This design was run with a modified .lib file in place of the original IHP SG13G2 PDK's. Gate delays, capacitances and power were changed (see the excerpt below), so these are not the results of the original IHP SG13G2. The PDK's .lef, .gds and wire RC files are unchanged.

==> src/rtl/approx_mult_rr_scheduler.sv <==
// Round-robin front end sharing one external 8x8 approximate multiplier among NREQ lanes.
// Latency 2 cycles accept->rsp_valid; rsp_ready backpressure stalls B, then A, then deasserts req_ready.
module approx_mult_rr_scheduler #(
  parameter int NREQ = 4,
  parameter int IDW  = 2,
  parameter int CNTW = 16
) (
  input  logic              clk,
  input  logic              rst_n,
  input  logic [NREQ-1:0]   req_valid,
  input  logic [8*NREQ-1:0] req_x,
  input  logic [8*NREQ-1:0] req_y,
  output logic [NREQ-1:0]   req_ready,
  input  logic              cfg_exact,
  output logic [7:0]        mul_x,
  output logic [7:0]        mul_y,
  input  logic [15:0]       mul_z,
  output logic              rsp_valid,
  input  logic              rsp_ready,
  output logic [IDW-1:0]    rsp_id,
  output logic [15:0]       rsp_z,
  output logic [CNTW-1:0]   txn_count
);

  logic [IDW-1:0] ptr;
  logic [IDW-1:0] gnt_idx;
  logic           gnt_found;
  logic           a_v;
  logic [IDW-1:0] a_id;
  logic           a_exact;
  logic           stall_b;
  logic           stall_a;
  logic           accept;
  logic [15:0]    exact_z;
  int             idx;

  assign stall_b = rsp_valid & ~rsp_ready;
  assign stall_a = a_v & stall_b;

  // First valid requester at or above ptr, wrapping modulo NREQ.
  always_comb begin
    gnt_found = 1'b0;
    gnt_idx   = '0;
    idx       = 0;
    for (int k = 0; k < NREQ; k++) begin
      idx = int'(ptr) + k;
      if (idx >= NREQ) idx = idx - NREQ;
      if (!gnt_found && req_valid[idx]) begin
        gnt_found = 1'b1;
        gnt_idx   = IDW'(idx);
      end
    end
  end

  assign req_ready = (rst_n && !stall_a && gnt_found) ? (NREQ'(1) << gnt_idx) : '0;
  assign accept    = |req_ready;
  assign exact_z   = {8'd0, mul_x} * {8'd0, mul_y};

  always_ff @(posedge clk) begin
    if (!rst_n) begin
      ptr       <= '0;
      a_v       <= 1'b0;
      a_id      <= '0;
      a_exact   <= 1'b0;
      mul_x     <= '0;
      mul_y     <= '0;
      rsp_valid <= 1'b0;
      rsp_id    <= '0;
      rsp_z     <= '0;
      txn_count <= '0;
    end else begin
      if (accept) begin
        ptr     <= (gnt_idx == IDW'(NREQ - 1)) ? '0 : gnt_idx + IDW'(1);
        a_v     <= 1'b1;
        a_id    <= gnt_idx;
        a_exact <= cfg_exact;
        mul_x   <= req_x[8*gnt_idx +: 8];
        mul_y   <= req_y[8*gnt_idx +: 8];
        if (!(&txn_count)) txn_count <= txn_count + CNTW'(1);
      end else if (!stall_a) begin
        a_v <= 1'b0;
      end

      // Stage A drains into B whenever B is free or being consumed this cycle.
      if (a_v && !stall_b) begin
        rsp_valid <= 1'b1;
        rsp_id    <= a_id;
        rsp_z     <= a_exact ? exact_z : mul_z;
      end else if (rsp_ready) begin
        rsp_valid <= 1'b0;
      end
    end
  end

endmodule

==> config.mk <==
export PLATFORM = ihp-sg13g2
export DESIGN_NAME = approx_mult_rr_scheduler
export DESIGN_NICKNAME = d
export VERILOG_FILES = /design/src/rtl/approx_mult_rr_scheduler.sv
export SDC_FILE = /design/constraint.sdc
export NUM_CORES = 1
export LEC_CHECK = 0
export BUFFER_PORTS_ARGS = -buffer_cell sg13g2_buf_2
export CAP_MARGIN = 5
export CELL_PAD_IN_SITES_DETAIL_PLACEMENT = 0
export CELL_PAD_IN_SITES_GLOBAL_PLACEMENT = 1
export CORE_ASPECT_RATIO = 1.2
export CORE_MARGIN = 30
export CORE_UTILIZATION = 45
export DETAILED_ROUTE_END_ITERATION = 10
export LIB_FILES = /design/modified/sg13g2_stdcell_typ_1p20V_25C.lib
export MAX_ROUTING_LAYER = Metal4
export PLACE_DENSITY = 0.9
export SLEW_MARGIN = 20
export SYNTH_ARGS = -nofsm -noshare
export SYNTH_HDL_FRONTEND = slang
export SYNTH_SLANG_ARGS = --single-unit
==> constraint.sdc <==
create_clock -name clk -period 11.25 [get_ports clk]
set_clock_uncertainty 0.05 [all_clocks]
set_input_delay 0 -clock clk [delete_from_list [all_inputs] [get_ports clk]]
set_output_delay 0 -clock clk [all_outputs]
set_load 0.02 [all_outputs]
==> ihp-sg13g2_excerpts/config.mk <==
# Some lines of ihp-sg13g2/config.mk
# A value set with ?= is a default, which the design's own settings replace.
export DONT_USE_CELLS += \
sg13g2_lgcp_1 \
sg13g2_sighold \
sg13g2_slgcp_1 \
sg13g2_dfrbp_2
export CORE_MARGIN ?= 17.5
export PLACE_DENSITY ?= 0.65
export MIN_ROUTING_LAYER    ?= Metal2
export MAX_ROUTING_LAYER    ?= Metal5
==> ihp-sg13g2_excerpts/tech.lef <==
# Some lines of ihp-sg13g2/lef/sg13g2_tech.lef
LAYER Metal2
  TYPE ROUTING ;
  DIRECTION VERTICAL ;
  PITCH 0.48 ;
  WIDTH 0.20 ;
END Metal2
LAYER Metal3
  TYPE ROUTING ;
  DIRECTION HORIZONTAL ;
  PITCH 0.42 ;
  WIDTH 0.20 ;
END Metal3
LAYER Metal4
  TYPE ROUTING ;
  DIRECTION VERTICAL ;
  PITCH 0.48 ;
  WIDTH 0.20 ;
END Metal4
LAYER Metal5
  TYPE ROUTING ;
  DIRECTION HORIZONTAL ;
  PITCH 0.42 ;
  WIDTH 0.20 ;
END Metal5
# Some lines of ihp-sg13g2/lef/sg13g2_stdcell.lef
SITE CoreSite
  CLASS CORE ;
  SIZE 0.48 BY 3.78 ;
END CoreSite
==> ihp-sg13g2_excerpts/setRC.tcl <==
# Some lines of ihp-sg13g2/setRC.tcl
# kohm/um and pF/um, for estimates until the routed wires are extracted.
set_layer_rc -layer Metal2 -resistance 2.53519E-03 -capacitance 1.69121E-04
set_layer_rc -layer Metal3 -resistance 1.54329E-03 -capacitance 1.82832E-04
set_layer_rc -layer Metal4 -resistance 6.31424E-04 -capacitance 1.66454E-04
set_layer_rc -layer Metal5 -resistance 6.84051E-04 -capacitance 8.57431E-05
set_wire_rc -signal -resistance 2.07259E-03 -capacitance 1.73072E-04
set_wire_rc -clock -resistance 2.48603E-03 -capacitance 1.44812E-04
==> ihp-sg13g2_excerpts/modified/cells.lib <==
/* modified .lib (not the original values) */
/* An excerpt, not the whole library; the values are the modified ones that the flow read. Cells:
   for some kinds of gate, the type with the most instances after synthesis of run 1. It also covers
   part of the worst setup path after synthesis of run 1. Some of that path's arcs have their delay
   table, with only the index points near the path's slews and loads. Of an arc's conditions, only
   those that set its delay on the path are kept. Further tables are examples, with their first few
   index points only. Everything else is left out. */
/* /design/modified/sg13g2_stdcell_typ_1p20V_25C.lib (modified) */
library (sg13g2_stdcell_typ_1p20V_25C) {
  delay_model : table_lookup;
  capacitive_load_unit (1,pf);
  leakage_power_unit : "1pW";
  time_unit : "1ns";
  voltage_unit : "1V";
  input_threshold_pct_fall : 50;
  input_threshold_pct_rise : 50;
  nom_voltage : 1.2;
  output_threshold_pct_fall : 50;
  output_threshold_pct_rise : 50;
  slew_lower_threshold_pct_fall : 20;
  slew_lower_threshold_pct_rise : 20;
  slew_upper_threshold_pct_fall : 80;
  slew_upper_threshold_pct_rise : 80;
  power_lut_template (POWER_7x7ds1) {
    variable_1 : input_transition_time;
    variable_2 : total_output_net_capacitance;
  }
  lu_table_template (TIMING_DELAY_7x7ds1) {
    variable_1 : input_net_transition;
    variable_2 : total_output_net_capacitance;
  }
  power_lut_template (passive_POWER_7x1ds1) {
    variable_1 : input_transition_time;
  }
  cell (sg13g2_a21oi_1) {
    area : 9.072;
    cell_leakage_power : 204.914;
    pin (Y) {
      direction : "output";
      function : "!((A1*A2)+B1)";
    }
    pin (A1) {
      direction : "input";
      capacitance : 0.00430991;
      rise_capacitance : 0.00426987;
      fall_capacitance : 0.00434995;
    }
    pin (A2) {
      direction : "input";
      capacitance : 0.00436077;
      rise_capacitance : 0.00442702;
      fall_capacitance : 0.00429452;
    }
    pin (B1) {
      direction : "input";
      capacitance : 0.00411595;
      rise_capacitance : 0.00421678;
      fall_capacitance : 0.00401514;
    }
  }
  cell (sg13g2_a221oi_1) {
    area : 14.5152;
    pin (Y) {
      direction : "output";
      function : "!((A1*A2)+(B1*B2)+C1)";
      timing () {
        related_pin : "A2";
        timing_sense : negative_unate;
        timing_type : combinational;
        when : "(A1 * !B1 * !B2 * !C1)";
        cell_fall (TIMING_DELAY_7x7ds1) {
          index_1 ("0.3294, 0.6408");
          index_2 ("0.001, 0.0234");
          values ( \
            "0.164009, 0.313291", \
            "0.220598, 0.412763" \
          );
        }
      }
    }
    pin (A1) {
      direction : "input";
      capacitance : 0.00424217;
      rise_capacitance : 0.00420599;
      fall_capacitance : 0.00427835;
    }
    pin (A2) {
      direction : "input";
      capacitance : 0.00429353;
      rise_capacitance : 0.00436259;
      fall_capacitance : 0.00422449;
    }
    pin (B1) {
      direction : "input";
      capacitance : 0.00418208;
      rise_capacitance : 0.00417018;
      fall_capacitance : 0.00419398;
    }
    pin (B2) {
      direction : "input";
      capacitance : 0.00431944;
      rise_capacitance : 0.00441191;
      fall_capacitance : 0.00422699;
    }
    pin (C1) {
      direction : "input";
      capacitance : 0.00408394;
      rise_capacitance : 0.00419472;
      fall_capacitance : 0.00397315;
    }
  }
  cell (sg13g2_and2_1) {
    area : 9.072;
    cell_leakage_power : 224.304;
    pin (X) {
      direction : "output";
      function : "(A*B)";
    }
    pin (A) {
      direction : "input";
      capacitance : 0.00343246;
      rise_capacitance : 0.0034349;
      fall_capacitance : 0.00343;
    }
    pin (B) {
      direction : "input";
      capacitance : 0.00342376;
      rise_capacitance : 0.00349583;
      fall_capacitance : 0.0033517;
    }
  }
  cell (sg13g2_and4_1) {
    area : 14.5152;
    pin (X) {
      direction : "output";
      function : "(A*B*C*D)";
      timing () {
        related_pin : "A";
        timing_sense : positive_unate;
        timing_type : combinational;
        cell_fall (TIMING_DELAY_7x7ds1) {
          index_1 ("0.0186, 0.0966, 0.174");
          index_2 ("0.001, 0.0234, 0.039");
          values ( \
            "0.109933, 0.208524, 0.268792", \
            "0.171761, 0.272598, 0.333134", \
            "0.211095, 0.315192, 0.376104" \
          );
        }
      }
    }
    pin (A) {
      direction : "input";
      capacitance : 0.00319919;
      rise_capacitance : 0.00318114;
      fall_capacitance : 0.00321724;
    }
    pin (B) {
      direction : "input";
      capacitance : 0.00336932;
      rise_capacitance : 0.00341585;
      fall_capacitance : 0.00332277;
    }
    pin (C) {
      direction : "input";
      capacitance : 0.00336311;
      rise_capacitance : 0.00342221;
      fall_capacitance : 0.003304;
    }
    pin (D) {
      direction : "input";
      capacitance : 0.00337385;
      rise_capacitance : 0.0034457;
      fall_capacitance : 0.00330199;
    }
  }
  cell (sg13g2_buf_1) {
    area : 7.2576;
    cell_leakage_power : 130.174;
    pin (X) {
      direction : "output";
      function : "A";
      timing () {
        related_pin : "A";
        timing_sense : positive_unate;
        timing_type : combinational;
        cell_rise (TIMING_DELAY_7x7ds1) {
          index_1 ("0.0186, 0.0966");
          index_2 ("0.001, 0.0234");
          values ( \
            "0.0670962, 0.155675", \
            "0.112015, 0.201458" \
          );
        }
      }
    }
    pin (A) {
      direction : "input";
      capacitance : 0.00287451;
      rise_capacitance : 0.00291177;
      fall_capacitance : 0.00283724;
    }
  }
  cell (sg13g2_dfrbpq_1) {
    area : 48.9888;
    cell_leakage_power : 699.407;
    pin (Q) {
      direction : "output";
      function : "IQ";
      timing () {
        related_pin : "CLK";
        timing_sense : non_unate;
        timing_type : rising_edge;
        cell_rise (TIMING_DELAY_7x7ds1) {
          index_1 ("0.0186, 0.0966");
          index_2 ("0.039, 0.0648");
          values ( \
            "0.346982, 0.441132", \
            "0.397106, 0.490786" \
          );
        }
      }
    }
    pin (CLK) {
      direction : "input";
      capacitance : 0.00412682;
      rise_capacitance : 0.00442433;
      fall_capacitance : 0.00377973;
      internal_power () {
        rise_power (passive_POWER_7x1ds1) {
          index_1 ("0.0186, 0.0966, 0.174");
          values ( \
            "0.00806416, 0.00778216, 0.00780144" \
          );
        }
      }
    }
    pin (D) {
      direction : "input";
      capacitance : 0.00211523;
      rise_capacitance : 0.0021002;
      fall_capacitance : 0.00213028;
    }
    pin (RESET_B) {
      direction : "input";
      capacitance : 0.00757912;
      rise_capacitance : 0.00759392;
      fall_capacitance : 0.00756679;
    }
    ff (IQ,IQN) {
      clear : "RESET_B'";
      clocked_on : "CLK";
      next_state : "D";
    }
  }
  cell (sg13g2_inv_1) {
    area : 5.4432;
    cell_leakage_power : 93.2447;
    pin (Y) {
      direction : "output";
      function : "!(A)";
      timing () {
        related_pin : "A";
        timing_sense : negative_unate;
        timing_type : combinational;
        cell_rise (TIMING_DELAY_7x7ds1) {
          index_1 ("0.0186, 0.0966");
          index_2 ("0.001, 0.0234");
          values ( \
            "0.0405125, 0.167247", \
            "0.0784718, 0.250937" \
          );
        }
      }
    }
    pin (A) {
      direction : "input";
      capacitance : 0.00346961;
      rise_capacitance : 0.00353223;
      fall_capacitance : 0.00340701;
    }
  }
  cell (sg13g2_mux4_1) {
    area : 38.1024;
    cell_leakage_power : 720.711;
    pin (X) {
      direction : "output";
      function : "(A0*(!S0*!S1))+(A1*(S0*!S1))+(A2*(!S0*S1))+(A3*(S0*S1))";
      timing () {
        related_pin : "A0";
        timing_sense : positive_unate;
        timing_type : combinational;
        cell_rise (TIMING_DELAY_7x7ds1) {
          index_1 ("0.0186, 0.0966");
          index_2 ("0.001, 0.0234, 0.039");
          values ( \
            "0.240613, 0.380056, 0.458749", \
            "0.29828, 0.43796, 0.516682" \
          );
        }
      }
    }
    pin (A0) {
      direction : "input";
      capacitance : 0.00283805;
      rise_capacitance : 0.0028824;
      fall_capacitance : 0.0027937;
    }
    pin (A1) {
      direction : "input";
      capacitance : 0.00281493;
      rise_capacitance : 0.00285656;
      fall_capacitance : 0.00277332;
    }
    pin (A2) {
      direction : "input";
      capacitance : 0.00283667;
      rise_capacitance : 0.00287926;
      fall_capacitance : 0.00279409;
    }
    pin (A3) {
      direction : "input";
      capacitance : 0.00289967;
      rise_capacitance : 0.00294106;
      fall_capacitance : 0.00285826;
    }
    pin (S0) {
      direction : "input";
      capacitance : 0.00841376;
      rise_capacitance : 0.0100273;
      fall_capacitance : 0.00680024;
    }
    pin (S1) {
      direction : "input";
      capacitance : 0.00511841;
      rise_capacitance : 0.00517477;
      fall_capacitance : 0.00506206;
    }
  }
  cell (sg13g2_nand2_1) {
    area : 7.2576;
    cell_leakage_power : 148.679;
    pin (Y) {
      direction : "output";
      function : "!(A*B)";
      timing () {
        related_pin : "A";
        timing_sense : negative_unate;
        timing_type : combinational;
        cell_fall (TIMING_DELAY_7x7ds1) {
          index_1 ("0.174, 0.3294");
          index_2 ("0.001, 0.0234, 0.039");
          values ( \
            "0.122995, 0.37624, 0.505255", \
            "0.155835, 0.48088, 0.632232" \
          );
        }
      }
      internal_power () {
        related_pin : "B";
        rise_power (POWER_7x7ds1) {
          index_1 ("0.0186, 0.0966");
          index_2 ("0.001, 0.0234");
          values ( \
            "0.00128516, 0.00138236", \
            "0.00118465, 0.00129268" \
          );
        }
      }
    }
    pin (A) {
      direction : "input";
      capacitance : 0.00366513;
      rise_capacitance : 0.0037181;
      fall_capacitance : 0.00361216;
    }
    pin (B) {
      direction : "input";
      capacitance : 0.00378221;
      rise_capacitance : 0.00393196;
      fall_capacitance : 0.00363245;
    }
  }
  cell (sg13g2_nor2_1) {
    area : 7.2576;
    cell_leakage_power : 143.458;
    pin (Y) {
      direction : "output";
      function : "!(A+B)";
    }
    pin (A) {
      direction : "input";
      capacitance : 0.00437858;
      rise_capacitance : 0.00433754;
      fall_capacitance : 0.00441962;
    }
    pin (B) {
      direction : "input";
      capacitance : 0.00420345;
      rise_capacitance : 0.00430959;
      fall_capacitance : 0.00409729;
    }
  }
  cell (sg13g2_nor3_2) {
    area : 16.3296;
    pin (Y) {
      direction : "output";
      function : "!(A+B+C)";
      timing () {
        related_pin : "C";
        timing_sense : negative_unate;
        timing_type : combinational;
        cell_rise (TIMING_DELAY_7x7ds1) {
          index_1 ("0.0186, 0.0966");
          index_2 ("0.001, 0.0468, 0.078");
          values ( \
            "0.0708358, 0.387895, 0.597861", \
            "0.106377, 0.432744, 0.643807" \
          );
        }
      }
    }
    pin (A) {
      direction : "input";
      capacitance : 0.00829395;
      rise_capacitance : 0.00819923;
      fall_capacitance : 0.00838868;
    }
    pin (B) {
      direction : "input";
      capacitance : 0.00828259;
      rise_capacitance : 0.00828022;
      fall_capacitance : 0.00828495;
    }
    pin (C) {
      direction : "input";
      capacitance : 0.00802346;
      rise_capacitance : 0.00827014;
      fall_capacitance : 0.00777678;
    }
  }
  cell (sg13g2_o21ai_1) {
    area : 9.072;
    cell_leakage_power : 155.767;
    pin (Y) {
      direction : "output";
      function : "!((A1+A2)*B1)";
      timing () {
        related_pin : "A1";
        timing_sense : negative_unate;
        timing_type : combinational;
        cell_fall (TIMING_DELAY_7x7ds1) {
          index_1 ("0.0966, 0.174");
          index_2 ("0.001, 0.0234");
          values ( \
            "0.0776049, 0.187148", \
            "0.0952792, 0.218676" \
          );
        }
      }
    }
    pin (A1) {
      direction : "input";
      capacitance : 0.00364127;
      rise_capacitance : 0.00374131;
      fall_capacitance : 0.00354123;
    }
    pin (A2) {
      direction : "input";
      capacitance : 0.00360785;
      rise_capacitance : 0.00380974;
      fall_capacitance : 0.00340595;
    }
    pin (B1) {
      direction : "input";
      capacitance : 0.0034664;
      rise_capacitance : 0.00356359;
      fall_capacitance : 0.00336921;
    }
  }
  cell (sg13g2_or2_1) {
    area : 9.072;
    cell_leakage_power : 247.024;
    pin (X) {
      direction : "output";
      function : "(A+B)";
      timing () {
        related_pin : "A";
        timing_sense : positive_unate;
        timing_type : combinational;
        cell_rise (TIMING_DELAY_7x7ds1) {
          index_1 ("0.0186, 0.0966");
          index_2 ("0.001, 0.0234, 0.039");
          values ( \
            "0.107097, 0.232448, 0.314971", \
            "0.177708, 0.304053, 0.386677" \
          );
        }
      }
    }
    pin (A) {
      direction : "input";
      capacitance : 0.00261688;
      rise_capacitance : 0.00260686;
      fall_capacitance : 0.00262688;
    }
    pin (B) {
      direction : "input";
      capacitance : 0.00243495;
      rise_capacitance : 0.0024899;
      fall_capacitance : 0.00237999;
    }
  }
  cell (sg13g2_tiehi) {
    area : 7.2576;
    cell_leakage_power : 112.068;
    pin (L_HI) {
      direction : "output";
      function : "1";
    }
  }
  cell (sg13g2_xnor2_1) {
    area : 14.5152;
    cell_leakage_power : 237.616;
    pin (Y) {
      direction : "output";
      function : "!(A^B)";
      internal_power () {
        related_pin : "B";
        rise_power (POWER_7x7ds1) {
          index_1 ("0.0186, 0.0966, 0.174");
          index_2 ("0.001, 0.0234");
          values ( \
            "0.00525008, 0.00522826", \
            "0.00502753, 0.00513158", \
            "0.00503121, 0.00514078" \
          );
        }
      }
    }
    pin (A) {
      direction : "input";
      capacitance : 0.00702724;
      rise_capacitance : 0.00706873;
      fall_capacitance : 0.00698575;
    }
    pin (B) {
      direction : "input";
      capacitance : 0.00636039;
      rise_capacitance : 0.00638701;
      fall_capacitance : 0.00633376;
    }
  }
  cell (sg13g2_xor2_1) {
    area : 14.5152;
    pin (X) {
      direction : "output";
      function : "(A^B)";
      timing () {
        related_pin : "A";
        timing_sense : positive_unate;
        timing_type : combinational;
        when : "!B";
        cell_fall (TIMING_DELAY_7x7ds1) {
          index_1 ("0.174, 0.3294");
          index_2 ("0.001, 0.0234");
          values ( \
            "0.23668, 0.348527", \
            "0.284478, 0.402613" \
          );
        }
      }
    }
    pin (A) {
      direction : "input";
      capacitance : 0.00718159;
      rise_capacitance : 0.00726706;
      fall_capacitance : 0.0070961;
    }
    pin (B) {
      direction : "input";
      capacitance : 0.00641951;
      rise_capacitance : 0.00652096;
      fall_capacitance : 0.00631806;
    }
  }
}
Results with the modified .lib:
* After elaboration in Yosys (flattened, before gate mapping)
Cells that the tools add are included.
Word-level totals: bits of input ports 88, register bits after elaboration 57
Operators by class: multipliers 1, bitwise operators 4, shifts and indexed selects 3, eq/ne operators 2, muxes and demuxes 31, add/subtract/negate cells 9, $lt $le $gt $ge 8, reductions and logical operators 15
Operators by type and width (number):
- 32-bit by 4-bit less-than comparator with 1-bit output, second input constant | 4
- 32-bit 2-to-1 mux | 4
- 32-bit by 6-bit variable part select with 8-bit output | 2
- 16-bit by 1-bit adder with 16-bit output, second input constant | 1
- 8-bit by 8-bit multiplier with 16-bit output | 1
- 1-bit 2-to-1 mux | 16
- 16-bit 2-to-1 mux | 1
- 16-bit AND reduction | 1
- 3-bit by 3-bit subtractor with 4-bit output, second input constant | 3
- 2-bit 2-to-1 mux | 5
- 3-bit greater-or-equal comparator, second input constant | 3
- 1-bit binary-select mux with 2-bit select | 4
- 2-bit by 2-bit adder with 3-bit output, second input constant | 2
- 1-bit logical AND | 6
- 1-bit zero test | 5
- 4-bit 2-to-1 mux | 1
- 4-bit OR reduction | 1
- 1-bit by 2-bit left shift with 4-bit output, first input constant | 1
- 2-bit by 3-bit subtractor with 4-bit output, second input constant | 1
- 2-bit by 1-bit adder with 3-bit output, second input constant | 1
- 2-bit by 3-bit greater-or-equal comparator with 1-bit output, second input constant | 1
- 2-bit by 1-bit adder with 2-bit output, second input constant | 1
- 1-bit bitwise AND | 2
- 2-bit == test, second input constant | 1
- other kinds (4) | 5

* Logic depth before layout (Yosys ltp)
Gate-level depths: netlist of run 1.
depth in word-level cells 19, mapped depth 17

* Worst setup path after synthesis of run 1
No wires, ideal clock.
kind reg-to-reg, start point register mul_y[3], end point register rsp_z[13], clock period less this slack 4.514 ns, path slack 6.736 ns, cell stages (with the launch flop) 15, data required time 11.000 ns, data arrival time 4.263 ns, path buffers 0, cell sequence dfrbpq_1 -> nand2_1 -> xor2_1 -> xnor2_1 -> xnor2_1 -> and3_1 -> nor3_2 -> nor4_1 -> nor4_1 -> a221oi_1 -> nand3b_1 -> a21oi_2 -> o21ai_1 -> and4_1 -> nor4_2
On the way: cells in the longest elaborated chain, start to end 2
Ends and longest elaborated chain:
- start, declared | line 16 | output logic [7:0] mul_y,
- start signal, assigned | line 78 | mul_y <= req_y[8*gnt_idx +: 8];
- 8-bit by 8-bit multiplier with 16-bit output | line 57 | assign exact_z = {8'd0, mul_x} * {8'd0, mul_y};
- 16-bit 2-to-1 mux | line 88 | rsp_z <= a_exact ? exact_z : mul_z;
- end signal, assigned | line 88
- end, declared | line 21 | output logic [15:0] rsp_z,
Every way passes these cells. A chain may end at the register's enable or synchronous reset.

* Final worst setup path of run 1
start point register mul_y[4], end point register rsp_z[13]
The elaborated chain is that of the path after synthesis.

* Use of the excerpt's cells after synthesis of run 1
Cells by type:
- nand2_1 | number 156, area of all instances 1132.2 µm²
- xnor2_1 | number 71, area of all instances 1030.6 µm²
- o21ai_1 | number 65, area of all instances 589.7 µm²
- nor2_1 | number 59, area of all instances 428.2 µm²
- dfrbpq_1 | number 57, area of all instances 2792.4 µm²
- a21oi_1 | number 50, area of all instances 453.6 µm²
- buf_1 | number 41, area of all instances 297.6 µm²
- xor2_1 | number 35, area of all instances 508.0 µm²
- and2_1 | number 28, area of all instances 254.0 µm²
- mux4_1 | number 16, area of all instances 609.6 µm²
- inv_1 | number 16, area of all instances 87.1 µm²
- or2_1 | number 12, area of all instances 108.9 µm²
- a221oi_1 | number 7, area of all instances 101.6 µm²
- and4_1 | number 5, area of all instances 72.6 µm²
- nor3_2 | number 1, area of all instances 16.3 µm²
- tiehi | number 1, area of all instances 7.3 µm²
- other types (20) | number 182, area of all instances 1995.5 µm²
- all cells | number 802, area of all instances 10485.1 µm²

* Slew, load and delay along the worst setup path after synthesis of run 1
No wires, ideal clock.
Launch: kind reg-to-reg, clock arrival at the launching flip-flop 0.0000 ns
Arcs:
- dfrbpq_1 | arc CLK to Q, edge in and out rise to rise, input transition 0.0000 ns, load 0.0435 pF, cell delay 0.3514 ns, output arrival 0.3514 ns
- nand2_1 | arc A to Y, edge in and out rise to fall, input transition 0.2405 ns, load 0.0223 pF, cell delay 0.4074 ns, output arrival 0.7589 ns
- xor2_1 | arc A to X, edge in and out fall to fall, input transition 0.3230 ns, load 0.0070 pF, cell delay 0.3140 ns, output arrival 1.0729 ns
- xnor2_1 | arc A to Y, edge in and out fall to fall, input transition 0.1700 ns, load 0.0107 pF, cell delay 0.2976 ns, output arrival 1.3705 ns
- xnor2_1 | arc A to Y, edge in and out fall to fall, input transition 0.1716 ns, load 0.0144 pF, cell delay 0.3264 ns, output arrival 1.6968 ns
- and3_1 | arc A to X, edge in and out fall to fall, input transition 0.2181 ns, load 0.0112 pF, cell delay 0.2664 ns, output arrival 1.9632 ns
- nor3_2 | arc C to Y, edge in and out fall to rise, input transition 0.0870 ns, load 0.0349 pF, cell delay 0.3430 ns, output arrival 2.3062 ns
- nor4_1 | arc C to Y, edge in and out rise to fall, input transition 0.3877 ns, load 0.0043 pF, cell delay 0.1891 ns, output arrival 2.4953 ns
- nor4_1 | arc B to Y, edge in and out fall to rise, input transition 0.1381 ns, load 0.0120 pF, cell delay 0.4252 ns, output arrival 2.9205 ns
- a221oi_1 | arc A2 to Y, edge in and out rise to fall, input transition 0.4052 ns, load 0.0095 pF, cell delay 0.2387 ns, output arrival 3.1592 ns
- nand3b_1 | arc A_N to Y, edge in and out fall to fall, input transition 0.1677 ns, load 0.0125 pF, cell delay 0.3674 ns, output arrival 3.5266 ns
- a21oi_2 | arc A2 to Y, edge in and out fall to rise, input transition 0.2871 ns, load 0.0161 pF, cell delay 0.1848 ns, output arrival 3.7114 ns
- o21ai_1 | arc A1 to Y, edge in and out rise to fall, input transition 0.1317 ns, load 0.0115 pF, cell delay 0.1397 ns, output arrival 3.8512 ns
- and4_1 | arc A to X, edge in and out fall to fall, input transition 0.1012 ns, load 0.0083 pF, cell delay 0.2068 ns, output arrival 4.0580 ns
- nor4_2 | arc B to Y, edge in and out fall to rise, input transition 0.0834 ns, load 0.0021 pF, cell delay 0.2052 ns, output arrival 4.2632 ns
At the end point: data arrival time 4.2632 ns, data required time 10.9997 ns, path slack 6.7365 ns

Results with the modified .lib:
==> results.py, run 1 <==
metrics = {
    "drt": {
        "route.detailed.drc": 0,
        "via_count": 5868,
        "wl_mm": 25.4,
        "dr.pass1.iters": 4,
        "wl_per_cell_um": 24.5,
        "dr_wl_metal4_um": 767,
        "metal2Wirelength_mm": 13.5,
        "vias_per_cell": 5.67,
        "final_antenna_net_count": 0,
        "drt_iter0_drc": 317,
        "wl_metal3_mm": 11.1,
    },
    "floorplan": {
        "design.core.area_um2": 23100,
        "die_y_um": 227,
        "die_x_um": 199,
        "taps": 0,
        "die_area_um2": 45300,
        "start_util_pct": 45.4,
        "ios": 143,
        "std_cell_rows": 44,
    },
    "worst_setup_path": {
        "cp_max_fo": 8,
        "crit_buf_inv": 2,
        "cp.arrival_ns": 5.77,
        "max_stage_delay_ns": 0.54,
        "crit_path_top_delay_cell": "xnor2_1",
        "endpoint_kind": "flip-flop",
        "crit_path_frequent_cell": "xnor2_1",
        "startpoint_type": "flip-flop",
        "critPathKind": "flip-flop to flip-flop",
        "worstPathRequired_ns": 11.47,
        "path_cells": "buf_1, buf_1, nand2_1, xnor2_1, xnor2_1, xnor2_1, xnor2_1, nand4_1, a21oi_1, nor4_1, a221oi_1, nand3b_1, a21oi_2, o21ai_1, and4_1, nor4_2",
        "crit_family": "simple AND/OR/NAND/NOR gates",
    },
    "finish": {
        "nets": 1118,
        "stdcell_count": 1035,
        "regArea_um2": 2790,
        "nFillCells": 1360,
        "diodes": 0,
        "drive_gt1_share_pct": 16.9,
        "final_cell_mix": "nand2_1 (156), buf_2 (142), xnor2_1 (71)",
        "layout_commonest_cell": "nand2_1",
        "multi_input_area_um2": 7010,
        "syn_to_final_growth_pct": 25.2,
        "final_area_um2": 13100,
    },
    "clock_tree": {
        "h-tree-depth": 4,
        "cts_buffers": 17,
        "cts.clk_slew.worst_paths_ns": 0.05,
        "cts_resized": 0,
        "cts_sinks": 57,
        "cts_buffer_depth": 2,
        "cts_root_buf": "buf_8",
        "cts_tree": "built",
        "clock_latency_ns": 0.47,
        "post-cts-setup-buffer-count": 0,
    },
    "global_routing": {
        "grt.overflow.total": 0,
        "grt_pass1_vias": 5932,
        "grt_usage_pct": 10.5,
        "antenna_found_initial": 0,
        "grt_max_degree": 17,
        "grt_pass1_wl_mm": 39.2,
    },
    "power_and_ir_drop": {
        "power_leakage_uw": 1.24,
        "p_int_uw": 464,
        "combPwrFrac_pct": 37.6,
        "seqPwrFrac_pct": 29.7,
        "fin_total_pwr_uw": 779,
        "irDropWorstVdd_mv": 1.33,
        "power_density_nw_per_um2": 59.4,
        "switchingPower_uw": 314,
        "clockPowerShare_pct": 32.7,
        "p_sw_share_pct": 40.3,
    },
    "timing": {
        "drv_fanout": 1,
        "rsz0062_at_grt": "false",
        "tns_ns": 0,
        "post-route-period-util_pct": 49.3,
        "fmax_mhz": 180,
        "finalMaxSlewViolations": 0,
        "slew_headroom_pct": 69.8,
        "period_minus_slack_ns": 5.55,
        "tightestPinTransition_ns": 0.757,
        "hold_viol": 0,
        "finalSetupViolations": 0,
        "setup_ws_ns": 5.70,
    },
    "synth": {
        "synth_comb_area_leader": "simple AND/OR/NAND/NOR gates",
        "synth_ff_type": "dfrbpq_1",
        "synth_area_um2": 10500,
        "synth_seq_area_share_pct": 26.6,
        "synth_cells": 802,
        "synth-xor-area-share_pct": 14.7,
        "synth_area_per_cell_um2": 13.1,
        "synth_compound_area_share_pct": 13.9,
        "yosys_warnings": 1,
        "synth-simple-area-share_pct": 31.5,
        "muxShareOfSynthArea_pct": 6.68,
        "synth.ff_latch_count": 57,
        "yosysUniqueCellTypes": 36,
    },
    "placement": {
        "port_buffers": 142,
        "gp_congestion": 0.846,
        "dp.cells": 994,
        "dp_hpwl_mm": 21.3,
        "place_area_um2": 12000,
        "place_ws_ns": 5.72,
    },
    "run_status": {
        "status": "complete, but fails checks",
        "violations": "max-fanout violations",
    },
    "job": {
        "max-cap-violations": 0,
    },
    "worst_hold_path": {
        "hp-class": "input port to flip-flop",
    },
}
## logic make-up after synthesis
logic type / Yosys count
compound gates: 148
simple gates: 391
other cells: 1
mux: 21
xor+xnor: 106
buf+inv: 78
flops: 57
## routing by layer
layer | global-route usage (%) | share of wire [%]
Metal2 | 19.4 | 53
Metal3 | 11.8 | 44
Metal4 | 0.0292 | 3.0
Metal5 | - | 0
## power groups by stage
stage / sequential (uW) / combinational (uW) / clock, uW
after floorplan: 236 / 225 / 0
after global placement: 234 / 289 / 0
after detailed placement: 235 / 291 / 0
after CTS: 232 / 295 / 260
after global routing: 234 / 325 / 270
final: 232 / 293 / 255
## flip-flops by register name (all words and copies together) (netlist names)
signal	count
a_exact	1
a_id	2
rsp_valid	1
mul_y	8
ptr	2
a_v	1
rsp_z	16
txn_count	16
rsp_id	2
mul_x	8
## cell usage after synthesis (2+ instances only)
| master | instances | area (um^2) |
|---|---|---|
| buf_2 | 11 | 99.8 |
| nand3b_1 | 5 | 63.5 |
| buf_8 | 2 | 47.2 |
| nor2_1 | 59 | 428 |
| nor2b_1 | 14 | 127 |
| dfrbpq_1 | 57 | 2790 |
| nand2_1 | 156 | 1130 |
| a22oi_1 | 9 | 97.6 |
| nand3_1 | 44 | 399 |
| buf_1 | 41 | 298 |
| and2_1 | 28 | 254 |
| o21ai_1 | 65 | 590 |
| a21o_1 | 16 | 203 |
| nand4_1 | 17 | 185 |
| inv_1 | 16 | 87.1 |
| mux2_1 | 5 | 90.7 |
| and4_1 | 5 | 72.6 |
| nor4_1 | 5 | 54.4 |
| xnor2_1 | 71 | 1030 |
| and3_1 | 4 | 50.8 |
| a21oi_1 | 50 | 454 |
| buf_4 | 7 | 102 |
| or2_1 | 12 | 109 |
| mux4_1 | 16 | 610 |
| xor2_1 | 35 | 508 |
| a221oi_1 | 7 | 102 |
| nor3_1 | 13 | 118 |
| nand2b_1 | 17 | 154 |
| or4_1 | 3 | 43.5 |
| nand2_2 | 6 | 65.3 |
## per-stage QoR
step | util [%] | hold slack (ns)
finish | 56.9 | 0.0269
global placement | 52.0 | 0.219
global route | 56.9 | 0.0147
floorplan | - | 0.115
CTS | 56.9 | 0.0189
detailed placement | 52.0 | 0.216
## final timing paths
kind               endpoint  slack, ns  startpoint  cells past startpoint
setup / recovery  rsp_z[13]       5.70    mul_y[4]                     16
hold / removal    rsp_z[13]       0.03   mul_z[13]                      4
setup reg to reg  rsp_z[13]       5.70    mul_y[4]                     16
hold reg to reg    rsp_z[2]       0.39    rsp_z[2]                      2
## tightest hold or removal path: cells and delay by family
kind | cells | cell delay [ns]
AOI/OAI and AO/OA | 1 | 0.09
buffers and inverters | 1 | 0.08
and+or+nand+nor | 2 | 0.34
## layout make-up
type / instances / share of cell area (%)
tie cells: 57 / 3.15
repair buffers: 215 / 15.0
flip-flops and latches: 57 / 21.3
clock buffers: 24 / 6.48
multi-input cells: 666 / 53.4
inverters: 16 / 0.664
## repair_timing
| item | CTS | global route |
|---|---|---|
| endpoints found under the hold margin | 18 | 0 |
| hold buffers | 17 | 0 |
| endpoints found under the setup margin | 0 | 0 |
Note: power is estimated with default switching activity, not from simulation.
==> inputs of run 2 (changes only) <==
--- a/config.mk
+++ b/config.mk
@@ -11,11 +11,11 @@
 export CELL_PAD_IN_SITES_GLOBAL_PLACEMENT = 1
 export CORE_ASPECT_RATIO = 1.2
 export CORE_MARGIN = 30
-export CORE_UTILIZATION = 45
+export CORE_UTILIZATION = 43
 export DETAILED_ROUTE_END_ITERATION = 10
 export LIB_FILES = /design/modified/sg13g2_stdcell_typ_1p20V_25C.lib
 export MAX_ROUTING_LAYER = Metal4
-export PLACE_DENSITY = 0.9
+export PLACE_DENSITY = 0.86
 export SLEW_MARGIN = 20
 export SYNTH_ARGS = -nofsm -noshare
 export SYNTH_HDL_FRONTEND = slang
==> constraint.sdc (replaced) <==
create_clock -name clk -period 5.39 [get_ports clk]
set_clock_uncertainty 0.05 [all_clocks]
set_input_delay 0 -clock clk [delete_from_list [all_inputs] [get_ports clk]]
set_output_delay 0 -clock clk [all_outputs]
set_load 0.02 [all_outputs]
Results with the modified .lib:
==> results.py, run 2 (synthesis gave the netlist of run 1 again) <==
metrics = {
    "worst_setup_path": {
        "endpoint_kind": "flip-flop",
        "crit_path_top_delay_cell": "xnor2_1",
        "critPathKind": "flip-flop to flip-flop",
        "startpoint_type": "flip-flop",
        "worstPathRequired_ns": 5.62,
        "cp_max_fo": 8,
        "max_stage_delay_ns": 0.41,
        "cp.arrival_ns": 5.27,
        "crit_path_frequent_cell": "buf_1",
        "path_cells": "buf_1, buf_1, nand2_1, and2_1, o21ai_1, xor2_1, xnor2_1, nand2_1, and3_1, or2_1, nand3_1, buf_1, nand3_1, nand2_2, o21ai_1, and4_1, nor4_2",
    },
    "placement": {
        "dp_hpwl_mm": 22.0,
        "port_buffers": 142,
        "gp_congestion": 0.861,
    },
    "global_routing": {
        "antenna_found_initial": 0,
        "grt_pass1_wl_mm": 40.2,
        "grt.overflow.total": 0,
        "grt_usage_pct": 10.3,
        "grtUsagemetal2_pct": 19.0,
        "grt_pass1_vias": 5984,
        "grt_max_degree": 17,
        "grt.metal4_usage_pct": 0.139,
        "grt_busiest_layer": "Metal2",
        "globalRoutemetal3Util_pct": 11.4,
    },
    "drt": {
        "wl_per_cell_um": 24.9,
        "route.detailed.drc": 0,
        "vias_per_cell": 5.70,
        "drt_iter0_drc": 316,
        "final_antenna_net_count": 0,
        "wl_mm": 26.3,
        "dr.pass1.iters": 5,
        "via_count": 6010,
    },
    "finish": {
        "layout_commonest_cell": "nand2_1",
        "final_cell_mix": "nand2_1 (154), buf_2 (147), xnor2_1 (71)",
        "nets": 1138,
        "largest_registers": "rsp_z x16, txn_count x16",
        "syn_to_final_growth_pct": 26.9,
        "drive_gt1_share_pct": 17.3,
        "diodes": 0,
        "nFillCells": 1396,
    },
    "timing": {
        "period_minus_slack_ns": 5.05,
        "slew_headroom_pct": 72.0,
        "rsz0062_at_grt": "false",
        "post-route-period-util_pct": 93.6,
        "fmax_mhz": 198,
        "tightestPinTransition_ns": 0.702,
        "tns_ns": 0,
        "hold_viol": 0,
        "drv_fanout": 1,
        "finalMaxSlewViolations": 0,
        "finalSetupViolations": 0,
    },
    "clock_tree": {
        "cts_tree": "built",
        "cts_buffers": 17,
        "cts_buffer_depth": 2,
        "cts.clk_slew.worst_paths_ns": 0.05,
        "cts_root_buf": "buf_8",
        "clock_latency_ns": 0.47,
        "h-tree-depth": 4,
        "cts_sinks": 57,
    },
    "floorplan": {
        "design.core.area_um2": 24200,
        "die_x_um": 203,
        "start_util_pct": 43.4,
        "die_area_um2": 46800,
        "die_y_um": 231,
        "std_cell_rows": 45,
        "taps": 0,
        "ios": 143,
    },
    "run_status": {
        "violations": "max-fanout violations",
        "status": "complete, but fails checks",
    },
    "power_and_ir_drop": {
        "power_leakage_uw": 1.36,
        "fin_total_pwr_uw": 1650,
        "irDropWorstVdd_mv": 4.38,
        "power_density_nw_per_um2": 124,
    },
    "job": {
        "max-cap-violations": 0,
    },
    "worst_hold_path": {
        "hp-class": "input port to flip-flop",
    },
}
[run 2: stage by stage]
step | worst slack [ns] | hold WS, ns | instances | area, um^2 | utilization (%)
after floorplan | 0.876 | 0.115 | 858 | 10900 | -
after global placement | 0.366 | 0.219 | 1007 | 12100 | 50.0
after detailed placement | 0.303 | 0.228 | 1007 | 12100 | 50.0
after CTS | 0.337 | 0.0120 | 1049 | 13200 | 54.8
after global routing | 0.0102 | 0.0172 | 1055 | 13300 | 55.1
final | 0.345 | 0.0228 | 1055 | 13300 | 55.1
[run 2: layout make-up]
class	count	area [um^2]	share of cell area (%)
Timing Repair Buffer	235	2140	16.1
Sequential cell	57	2790	21.0
Clock buffer	24	851	6.40
Inverter	16	87.1	0.655
Multi-Input combinational cell	666	7030	52.8
Tie cell	57	414	3.11
[run 2: path summary, 6_finish.rpt]
path / endpoint / from / depth (start not counted) / slack [ns]
worst min register to register: rsp_z[0] / rsp_z[0] / 2 / 0.39
worst max register to register: rsp_z[13] / mul_x[2] / 17 / 0.34
worst min-delay path: txn_count[3] / rst_n / 3 / 0.02
worst max-delay path: rsp_z[13] / mul_x[2] / 17 / 0.34
[run 2: what timing repair did]
item                                    in CTS  in global routing
endpoints found under the hold margin       18                  0
endpoints found under the setup margin       0                  4
hold buffers                                18                  0
setup buffers                                0                  6
resized for setup                            0                  3
[run 2: power breakdown]
group | internal, uW | switching (uW)
registers | 451 | 33.5
logic | 212 | 424
clock network | 316 | 217
[run 2: critical path, delay by kind of cell, from the launching register on]
family / cells / cell delay, ns
and+or+nand+nor: 10 / 2.51
buffers and inverters: 3 / 0.85
xor gates and xnor gates: 2 / 0.72
AOI/OAI and AO/OA: 2 / 0.38
DFF: 1 / 0.33
[run 2: routing by layer]
layer   vias to the layer above  wire length [um]  part of all wire (%)
Metal1                     3216                 -                     -
Metal2                     2683             14300                    54
Metal3                      111             11300                    43
Metal4                        0               751                   2.9
Metal5                        -                 0                     0
